[config.mk]
export PLATFORM = ihp-sg13g2
export DESIGN_NAME = pac_motion
export DESIGN_NICKNAME = d
export VERILOG_FILES = /design/src/rtl/pac_motion_pkg.sv /design/src/rtl/pac_probe_calc.sv /design/src/rtl/pac_motion.sv
export SDC_FILE = /design/constraint.sdc
export NUM_CORES = 1
export LEC_CHECK = 0
export BUFFER_PORTS_ARGS = -buffer_cell sg13g2_buf_1
export CAP_MARGIN = 20
export CORE_AREA = 22 22 111 114
export DETAILED_ROUTE_END_ITERATION = 8
export DIE_AREA = 0 0 133 136
export PLACE_DENSITY = 0.91
export SETUP_SLACK_MARGIN = 0.5
export SYNTH_ARGS = -nofsm -noshare
export SYNTH_HDL_FRONTEND = slang
export SYNTH_SLANG_ARGS = --single-unit
[constraint.sdc]
create_clock -name clk -period 5.2 [get_ports clk]
set_clock_uncertainty 0.1 [all_clocks]
set_input_delay 1.04 -clock clk [delete_from_list [all_inputs] [get_ports clk]]
set_output_delay 1.04 -clock clk [all_outputs]
set_load 0.1 [all_outputs]
[src/rtl/pac_motion_pkg.sv]
// Shared Pac-Man types: direction codes, screen geometry, FSM states and a
// position-step helper reused by ghost motion and the display stage.
package pac_motion_pkg;

    localparam int SCREEN_W = 640;
    localparam int SCREEN_H = 480;
    localparam int SPRITE   = 32;

    typedef enum logic [1:0] {
        DIR_DOWN  = 2'b00,
        DIR_UP    = 2'b01,
        DIR_RIGHT = 2'b10,
        DIR_LEFT  = 2'b11
    } dir_t;

    typedef enum logic [2:0] {
        ST_IDLE  = 3'd0,
        ST_REQ_A = 3'd1,
        ST_REQ_B = 3'd2,
        ST_CUR_A = 3'd3,
        ST_CUR_B = 3'd4,
        ST_MOVE  = 3'd5
    } fsm_t;

    typedef struct packed {
        logic [9:0] x;
        logic [8:0] y;
    } pos_t;

    // Caller guarantees the step stays on screen (bounds already checked).
    function automatic pos_t step_pos(input pos_t p, input logic [1:0] dir, input logic [8:0] step);
        pos_t n;
        n = p;
        case (dir)
            DIR_DOWN:  n.y = p.y + step;
            DIR_UP:    n.y = p.y - step;
            DIR_RIGHT: n.x = p.x + {1'b0, step};
            DIR_LEFT:  n.x = p.x - {1'b0, step};
            default:   n = p;
        endcase
        return n;
    endfunction

endpackage

[src/rtl/pac_probe_calc.sv]
// Leading-edge corner probe for a sprite stepping one move in a direction.
// Flags out-of-bounds moves and then drives the probe at (0,0).
module pac_probe_calc
    import pac_motion_pkg::*;
#(
    parameter int STEP   = 2,
    parameter int SPRITE = 32,
    parameter int X_MAX  = 608,
    parameter int Y_MAX  = 448
) (
    input  logic [9:0] i_x,
    input  logic [8:0] i_y,
    input  logic [1:0] i_dir,
    input  logic       i_sel,
    output logic [9:0] o_probe_x,
    output logic [8:0] o_probe_y,
    output logic       o_oob
);

    localparam logic [10:0] SX = 11'(STEP);
    localparam logic [10:0] LX = 11'(SPRITE - 1);
    localparam logic [10:0] XM = 11'(X_MAX);
    localparam logic [9:0]  SY = 10'(STEP);
    localparam logic [9:0]  LY = 10'(SPRITE - 1);
    localparam logic [9:0]  YM = 10'(Y_MAX);

    logic [10:0] w_xe;
    logic [9:0]  w_ye;
    logic [10:0] w_off_x;
    logic [9:0]  w_off_y;
    logic [10:0] w_px;
    logic [9:0]  w_py;
    logic        w_oob;
    logic        w_bad;

    // Corner coordinates in widened arithmetic so the bound tests cannot wrap.
    always_comb begin
        w_xe    = {1'b0, i_x};
        w_ye    = {1'b0, i_y};
        w_off_x = i_sel ? LX : 11'd0;
        w_off_y = i_sel ? LY : 10'd0;
        w_px    = 11'd0;
        w_py    = 10'd0;
        w_oob   = 1'b0;
        case (i_dir)
            DIR_DOWN: begin
                w_oob = (w_ye + SY) > YM;
                w_px  = w_xe + w_off_x;
                w_py  = w_ye + SY + LY;
            end
            DIR_UP: begin
                w_oob = w_ye < SY;
                w_px  = w_xe + w_off_x;
                w_py  = w_ye - SY;
            end
            DIR_RIGHT: begin
                w_oob = (w_xe + SX) > XM;
                w_px  = w_xe + SX + LX;
                w_py  = w_ye + w_off_y;
            end
            DIR_LEFT: begin
                w_oob = w_xe < SX;
                w_px  = w_xe - SX;
                w_py  = w_ye + w_off_y;
            end
            default: begin
                w_oob = 1'b1;
            end
        endcase
        w_bad = w_oob | w_px[10] | w_py[9];
        if (w_bad) begin
            o_probe_x = 10'd0;
            o_probe_y = 9'd0;
        end else begin
            o_probe_x = w_px[9:0];
            o_probe_y = w_py[8:0];
        end
        o_oob = w_bad;
    end

endmodule

[src/rtl/pac_motion.sv]
// Pac-Man sprite motion: per frame tick, try the requested direction, fall
// back to the current heading, and step only if the wall map is clear.
module pac_motion
    import pac_motion_pkg::*;
#(
    parameter int STEP    = 2,
    parameter int SPRITE  = 32,
    parameter int START_X = 304,
    parameter int START_Y = 224,
    parameter int X_MAX   = 608,
    parameter int Y_MAX   = 448
) (
    input  logic       clk,
    input  logic       rst,
    input  logic       tick,
    input  logic       over,
    input  logic       dir_valid,
    input  logic [1:0] dir_req,
    output logic [9:0] probe_x,
    output logic [8:0] probe_y,
    input  logic       probe_wall,
    output logic [9:0] PacX,
    output logic [8:0] PacY,
    output logic [1:0] state,
    output logic       busy,
    output logic       moved
);

    fsm_t       r_fsm;
    logic [9:0] r_pac_x;
    logic [8:0] r_pac_y;
    logic [1:0] r_state;
    logic [1:0] r_pend;
    logic [1:0] r_eval_dir;
    logic [1:0] r_move_dir;
    logic       r_req_hit;
    logic       r_cur_hit;
    logic       r_busy;
    logic       r_moved;

    logic [1:0] w_probe_dir;
    logic       w_probe_sel;
    logic       w_probing;
    logic [9:0] w_calc_x;
    logic [8:0] w_calc_y;
    logic       w_calc_oob;
    logic       w_hit;
    pos_t       w_cur_pos;
    pos_t       w_next_pos;

    // Select which candidate direction and corner the wall map is asked about.
    always_comb begin
        w_probe_dir = r_state;
        w_probe_sel = 1'b0;
        w_probing   = 1'b0;
        case (r_fsm)
            ST_REQ_A: begin
                w_probe_dir = r_eval_dir;
                w_probing   = 1'b1;
            end
            ST_REQ_B: begin
                w_probe_dir = r_eval_dir;
                w_probe_sel = 1'b1;
                w_probing   = 1'b1;
            end
            ST_CUR_A: begin
                w_probing   = 1'b1;
            end
            ST_CUR_B: begin
                w_probe_sel = 1'b1;
                w_probing   = 1'b1;
            end
            default: begin
                w_probing   = 1'b0;
            end
        endcase
    end

    pac_probe_calc #(
        .STEP   (STEP),
        .SPRITE (SPRITE),
        .X_MAX  (X_MAX),
        .Y_MAX  (Y_MAX)
    ) u_probe (
        .i_x       (r_pac_x),
        .i_y       (r_pac_y),
        .i_dir     (w_probe_dir),
        .i_sel     (w_probe_sel),
        .o_probe_x (w_calc_x),
        .o_probe_y (w_calc_y),
        .o_oob     (w_calc_oob)
    );

    assign probe_x    = w_probing ? w_calc_x : 10'd0;
    assign probe_y    = w_probing ? w_calc_y : 9'd0;
    assign w_hit      = w_calc_oob | probe_wall;
    assign w_cur_pos  = {r_pac_x, r_pac_y};
    assign w_next_pos = step_pos(w_cur_pos, r_move_dir, 9'(STEP));

    // Move-evaluation sequencer; every path takes a fixed number of cycles.
    always_ff @(posedge clk or posedge rst) begin
        if (rst) begin
            r_fsm      <= ST_IDLE;
            r_pac_x    <= 10'(START_X);
            r_pac_y    <= 9'(START_Y);
            r_state    <= DIR_RIGHT;
            r_pend     <= DIR_RIGHT;
            r_eval_dir <= DIR_RIGHT;
            r_move_dir <= DIR_RIGHT;
            r_req_hit  <= 1'b0;
            r_cur_hit  <= 1'b0;
            r_busy     <= 1'b0;
            r_moved    <= 1'b0;
        end else begin
            if (dir_valid) begin
                r_pend <= dir_req;
            end
            r_moved <= 1'b0;
            case (r_fsm)
                ST_IDLE: begin
                    if (tick && !over) begin
                        r_eval_dir <= dir_valid ? dir_req : r_pend;
                        r_fsm      <= ST_REQ_A;
                        r_busy     <= 1'b1;
                    end
                end
                ST_REQ_A: begin
                    r_req_hit <= w_hit;
                    r_fsm     <= ST_REQ_B;
                end
                ST_REQ_B: begin
                    if (!(r_req_hit || w_hit)) begin
                        r_move_dir <= r_eval_dir;
                        r_fsm      <= ST_MOVE;
                    end else begin
                        r_fsm      <= ST_CUR_A;
                    end
                end
                ST_CUR_A: begin
                    r_cur_hit <= w_hit;
                    r_fsm     <= ST_CUR_B;
                end
                ST_CUR_B: begin
                    if (!(r_cur_hit || w_hit)) begin
                        r_move_dir <= r_state;
                        r_fsm      <= ST_MOVE;
                    end else begin
                        r_fsm      <= ST_IDLE;
                        r_busy     <= 1'b0;
                    end
                end
                ST_MOVE: begin
                    r_state <= r_move_dir;
                    r_pac_x <= w_next_pos.x;
                    r_pac_y <= w_next_pos.y;
                    r_moved <= 1'b1;
                    r_fsm   <= ST_IDLE;
                    r_busy  <= 1'b0;
                end
                default: begin
                    r_fsm  <= ST_IDLE;
                    r_busy <= 1'b0;
                end
            endcase
        end
    end

    assign PacX  = r_pac_x;
    assign PacY  = r_pac_y;
    assign state = r_state;
    assign busy  = r_busy;
    assign moved = r_moved;

endmodule

==> impl_metrics.json, run 1 <==
{
  "dr_wl_metal3_um": 3590,
  "path_max_fanout": 8,
  "syn_inst": 298,
  "final_common_cell": "buf_1",
  "critPathCaptureType": "output pin",
  "crit-reg2reg-launch": "r_fsm[1]",
  "ys_seq_area_frac": 0.352,
  "grt_first_pass_wirelength_um": 13900,
  "critPathTopFamily": "simple AND/OR/NAND/NOR gates",
  "diodes": 0,
  "synth_area_um2": 4450,
  "via_per_inst": 6.26,
  "p_per_area_nw_per_um2": 385,
  "layout_min_cycle_time_ns": 3.81,
  "cts_sinks": 32,
  "route.detailed.drc": 0,
  "fillers": 438,
  "post-place-ws_ns": 1.68,
  "final_cells": 358,
  "rsz0062_at_grt": "false",
  "finalMaxSlewViolations": 0,
  "ant_nets": 0,
  "area_growth_pct": 8.11,
  "yosysWarningCount": 1,
  "cp_cell_sequence": "nor3_2 -> nand4_1 -> nor3_2 -> a21oi_2 -> o21ai_1 -> a21o_1 -> buf_1 -> buf_1 -> nor2_1 -> buf_1",
  "clk_pin_slew_ns": 0.04,
  "crit_type": "reg2out",
  "worst_path_max_delay_cell": "o21ai_1",
  "post_synth_num_cell_types": 37,
  "clkLatencyLatePin_ns": 0.22,
  "layout-drive-gt1-share": 0.0866,
  "routabilityCongestion": 0.511,
  "cts-root-buf": "buf_4",
  "clk_path_buf_depth": 2,
  "min_path_type": "reg2reg",
  "fp-row-count": 24,
  "tap_cells": 0,
  "ys.flop_type": "dfrbpq_1",
  "outcome": "completed",
  "cts_setup_buffers": 0,
  "netlist.area_leader.share": 0.352,
  "r2r_end": "r_move_dir[0]",
  "dr_wl_metal4_um": 451,
  "cp.arrival_ns": 2.67,
  "ctsHtreeMaxLevel": 3,
  "gr-total-overflow": 0,
  "wire_per_inst_um": 24.6,
  "tns_ns": 0,
  "synth_seq_cells": 32,
  "finish.utilization": 0.598,
  "die_w_um": 133,
  "rrSetupSlack_ns": 3.25,
  "crit_buf_inv": 3,
  "rr_worst_depth": 7,
  "cts_hold_buf": 0,
  "critical_path_required_ns": 4.06,
  "fin_ws_ns": 1.39,
  "grt_pass1_vias": 2152,
  "cpPeakStageDelay_ns": 0.35,
  "setup_violations": 0,
  "finalHoldViolCount": 0,
  "grt_antenna_before_repair": 0,
  "timing.slew.headroom": 0.825,
  "start_kind": "flip-flop",
  "drv_fanout": 0,
  "numCtsBuffers": 9,
  "cts_resized": 0,
  "cpMostUsedCell": "buf_1",
  "yosysTopAreaCell": "dfrbpq_1",
  "drt_iter0_markers": 184,
  "min_path_cells": 1,
  "period_share": 0.732,
  "synthTopCellsByArea": "dfrbpq_1, xnor2_1, mux2_1, nor2_1, a21oi_1",
  "wl_um": 8820,
  "fmax_mhz": 263,
  "hp-start": "r_fsm[0]",
  "die_height_um": 136,
  "final_cell_mix": "buf_1, dfrbpq_1, nor2_1",
  "hpwl_um": 7030,
  "gr-usage-all-layers": 0.0693,
  "final_nets": 368,
  "holdPathEnd": "r_fsm[0]",
  "boundaryPins": 50,
  "start_util": 0.553,
  "grt_max_degree": 9,
  "core_um2": 8060,
  "p_leak_nw": 224,
  "max_slew.worst_pin.slew_ns": 0.440,
  "cap_violations": 0,
  "cts_tree": "built",
  "numPortBuffers": 47,
  "num_vias": 2240,
  "ir_drop_mv": 3.26,
  "place_inst": 349,
  "syn_area_per_cell_um2": 14.9,
  "metal2Wirelength_um": 4780,
  "finalPower_mw": 1.85,
  "die_area_um2": 18100,
  "firstDrtPassIters": 4
}
-- layout make-up --
class                   instances  area [um^2]  area share
flip-flops and latches         32         1570       0.326
multi-input cells             233         2540       0.527
clock buffers                   9          131      0.0271
repair buffers                 65          472      0.0980
tie cells                       2         14.5     0.00302
inverters                      17         92.5      0.0192
-- how the worst max path moves through the flow --
stage / cells past startpoint / slack [ns] / start / to
3_5_place_dp: 10 / 1.68 / PacX[2] / probe_y[8]
6_report: 10 / 1.39 / PacX[2] / probe_y[8]
2_1_floorplan: 9 / 1.69 / PacX[1] / probe_x[9]
4_1_cts: 10 / 1.41 / PacX[2] / probe_y[8]
5_1_grt: 10 / 1.15 / PacX[2] / probe_y[0]
3_3_place_gp: 10 / 1.81 / PacX[2] / probe_y[7]
-- flip-flops by register name, summed over array words and instances, names as in the netlist --
signal,cells
PacX,9
PacY,8
r_fsm,3
r_eval_dir,2
r_move_dir,2
r_pend,2
state,2
busy,1
moved,1
r_cur_hit,1
r_req_hit,1
-- metal layers --
layer / track usage / up-vias / share of wire
Metal1: - / 1150 / -
Metal2: 0.195 / 1001 / 0.54
Metal3: 0.0966 / 87 / 0.41
Metal4: 0 / 2 / 0.051
Metal5: 0 / - / 0.00034
-- logic make-up after synthesis --
| kind of cell | Yosys count | share of synthesized area |
|---|---|---|
| xor+xnor | 36 | 0.117 |
| other cells | 1 | 0.00163 |
| mux | 17 | 0.0701 |
| compound gates | 47 | 0.107 |
| buf+inv | 32 | 0.0766 |
| simple gates | 133 | 0.275 |
| flops | 32 | 0.352 |
-- synth_stat cells (5+ instances only) --
cell / count
xor2_1: 9
a21oi_1: 19
nand4_1: 6
buf_1: 6
nor2b_1: 17
xnor2_1: 27
nor2_2: 11
a22oi_1: 8
nand2b_1: 10
nor2_1: 32
a221oi_1: 5
o21ai_1: 13
dfrbpq_1: 32
nand3_1: 9
inv_1: 17
mux2_1: 15
and2_1: 5
nand2_1: 21
-- power breakdown --
group	switching, mW	internal, mW	total (mW)
Combinational	0.930	0.310	1.24
Clock	0.0569	0.0631	0.120
Sequential	0.0559	0.437	0.492
-- through the flow --
stage	instance area, um^2	hold WS (ns)
2_1_floorplan	4460	0.200
3_3_place_gp	4680	0.164
3_5_place_dp	4680	0.167
4_1_cts	4810	0.177
5_1_grt	4810	0.195
6_report	4810	0.175
Note: power is estimated with default switching activity, not from simulation.
==> run 2: changes to the inputs <==
--- a/config.mk
+++ b/config.mk
@@ -7,10 +7,10 @@
 export LEC_CHECK = 0
 export BUFFER_PORTS_ARGS = -buffer_cell sg13g2_buf_1
 export CAP_MARGIN = 20
-export CORE_AREA = 22 22 111 114
+export CORE_AREA = 22 22 112 115
 export DETAILED_ROUTE_END_ITERATION = 8
-export DIE_AREA = 0 0 133 136
-export PLACE_DENSITY = 0.91
+export DIE_AREA = 0 0 134 137
+export PLACE_DENSITY = 0.89
 export SETUP_SLACK_MARGIN = 0.5
 export SYNTH_ARGS = -nofsm -noshare
 export SYNTH_HDL_FRONTEND = slang
==> constraint.sdc (replaced) <==
create_clock -name clk -period 3.9 [get_ports clk]
set_clock_uncertainty 0.1 [all_clocks]
set_input_delay 0.78 -clock clk [delete_from_list [all_inputs] [get_ports clk]]
set_output_delay 0.78 -clock clk [all_outputs]
set_load 0.1 [all_outputs]
==> run 2 against run 1 <==
Against the previous run: sequential share of layout area is essentially flat; critical path depth decreased by 1; first-iteration DRC count down 39%; total power up 33%; via count is 2.2% lower; worst setup slack got worse by 0.63 ns; utilization shrank 0.55 points.
==> impl_metrics.json, run 2 (synthesis gave the netlist of run 1 again) <==
{
  "finalPower_mw": 2.47,
  "path_max_fanout": 8,
  "critical_path_required_ns": 3.02,
  "cts_sinks": 32,
  "final_cells": 359,
  "finish.utilization": 0.592,
  "holdPathEnd": "r_pend[0]",
  "fp-row-count": 24,
  "dr_wl_metal4_um": 259,
  "die_area_um2": 18400,
  "die_height_um": 137,
  "fillers": 463,
  "finalHoldViolCount": 0,
  "ir_drop_mv": 3.48,
  "grt_first_pass_wirelength_um": 13800,
  "min_path_type": "reg2reg",
  "final_cell_mix": "buf_1, dfrbpq_1, nor2_1",
  "cpPeakStageDelay_ns": 0.36,
  "largest_reg_flops": 9,
  "final_area_um2": 4820,
  "routabilityCongestion": 0.517,
  "wire_per_inst_um": 24.1,
  "cts_resized": 0,
  "place_inst": 349,
  "cp.arrival_ns": 2.26,
  "min_path_cells": 1,
  "cpMostUsedCell": "buf_1",
  "firstDrtPassIters": 4,
  "regArea_um2": 1570,
  "timing.slew.headroom": 0.828,
  "finalMaxSlewViolations": 0,
  "place_area_um2": 4680,
  "worst_path_max_delay_cell": "buf_1",
  "rr_worst_depth": 8,
  "setup_violations": 0,
  "fmax_mhz": 318,
  "p_leak_nw": 225,
  "clk_path_buf_depth": 2,
  "num_vias": 2191,
  "grt_antenna_before_repair": 0,
  "r2r_end": "r_move_dir[0]",
  "cts_hold_buf": 0,
  "hp-start": "r_pend[0]",
  "final_nets": 369,
  "boundaryPins": 50,
  "cts-root-buf": "buf_4",
  "tap_cells": 0,
  "grt_max_degree": 9,
  "wl_um": 8640,
  "die_w_um": 134,
  "metal2Wirelength_um": 4790,
  "dr_wl_metal3_um": 3580,
  "p_per_area_nw_per_um2": 511,
  "diodes": 0,
  "layout-drive-gt1-share": 0.0864,
  "grt_pass1_vias": 2158,
  "ctsHtreeMaxLevel": 3,
  "numPortBuffers": 47,
  "outcome": "completed",
  "drv_fanout": 0,
  "cts_tree": "built",
  "layout_min_cycle_time_ns": 3.14,
  "hpwl_um": 6820,
  "start_kind": "flip-flop",
  "start_util": 0.547,
  "max_slew.worst_pin.slew_ns": 0.430,
  "numCtsBuffers": 9,
  "critPathCaptureType": "output pin",
  "crit_type": "reg2out",
  "cap_violations": 0,
  "tns_ns": 0,
  "ant_nets": 0,
  "cp_cell_sequence": "xnor2_1 -> nor2_2 -> mux2_2 -> a221oi_1 -> o21ai_1 -> a21o_1 -> buf_1 -> a21oi_1 -> buf_1",
  "rrSetupSlack_ns": 1.98,
  "clkLatencyLatePin_ns": 0.22,
  "period_share": 0.805,
  "multi_input_area_um2": 2540,
  "clk_pin_slew_ns": 0.04,
  "gr-total-overflow": 0,
  "via_per_inst": 6.10,
  "crit-reg2reg-launch": "r_fsm[1]",
  "cts_setup_buffers": 0,
  "drt_iter0_markers": 113,
  "rsz0062_at_grt": "false",
  "gr-usage-all-layers": 0.0671,
  "core_um2": 8140,
  "final_common_cell": "buf_1",
  "area_growth_pct": 8.27,
  "route.detailed.drc": 0
}
run 2: critical path: cells and delay by family, from the launching register on:
family / cells / cell delay [ns]
AOI/OAI and AO/OA: 4 / 0.60
buffers and inverters: 2 / 0.56
muxes: 1 / 0.27
DFF: 1 / 0.25
and+or+nand+nor: 1 / 0.20
xor gates and xnor gates: 1 / 0.15
run 2: metal layers:
metal,vias up,track usage,part of all wire
Metal1,1145,-,-
Metal2,1005,0.178,0.56
Metal3,41,0.0973,0.41
Metal4,0,0.00201,0.030
Metal5,-,0,0
run 2: area by class of cell:
type / instances / area share
repair buffers: 66 / 0.0994
clock buffers: 9 / 0.0271
tie cells: 2 / 0.00301
multi-input cells: 233 / 0.526
flip-flops and latches: 32 / 0.325
inverters: 17 / 0.0192
run 2: where the power goes:
group          switching, mW  internal [mW]
Clock                 0.0781         0.0842
Combinational           1.23          0.413
Sequential            0.0763          0.582
Total                   1.39           1.08
run 2: worst max path at each step:
| stage | startpoint | end | slack (ns) | cells after the start |
|---|---|---|---|---|
| after floorplan | PacX[1] | probe_x[9] | 0.65 | 9 |
| after global placement | PacX[2] | probe_x[3] | 0.92 | 9 |
| after detailed placement | PacX[2] | probe_y[0] | 0.84 | 9 |
| after CTS | PacX[2] | probe_y[0] | 0.56 | 9 |
| after global routing | r_fsm[1] | probe_y[0] | 0.59 | 9 |
| final | r_fsm[1] | probe_y[0] | 0.76 | 9 |
run 2: per-stage QoR:
stage / hold WS, ns / setup WS, ns
2_1_floorplan: 0.200 / 0.655
3_3_place_gp: 0.216 / 0.924
3_5_place_dp: 0.220 / 0.841
4_1_cts: 0.232 / 0.562
5_1_grt: 0.238 / 0.589
6_report: 0.226 / 0.759
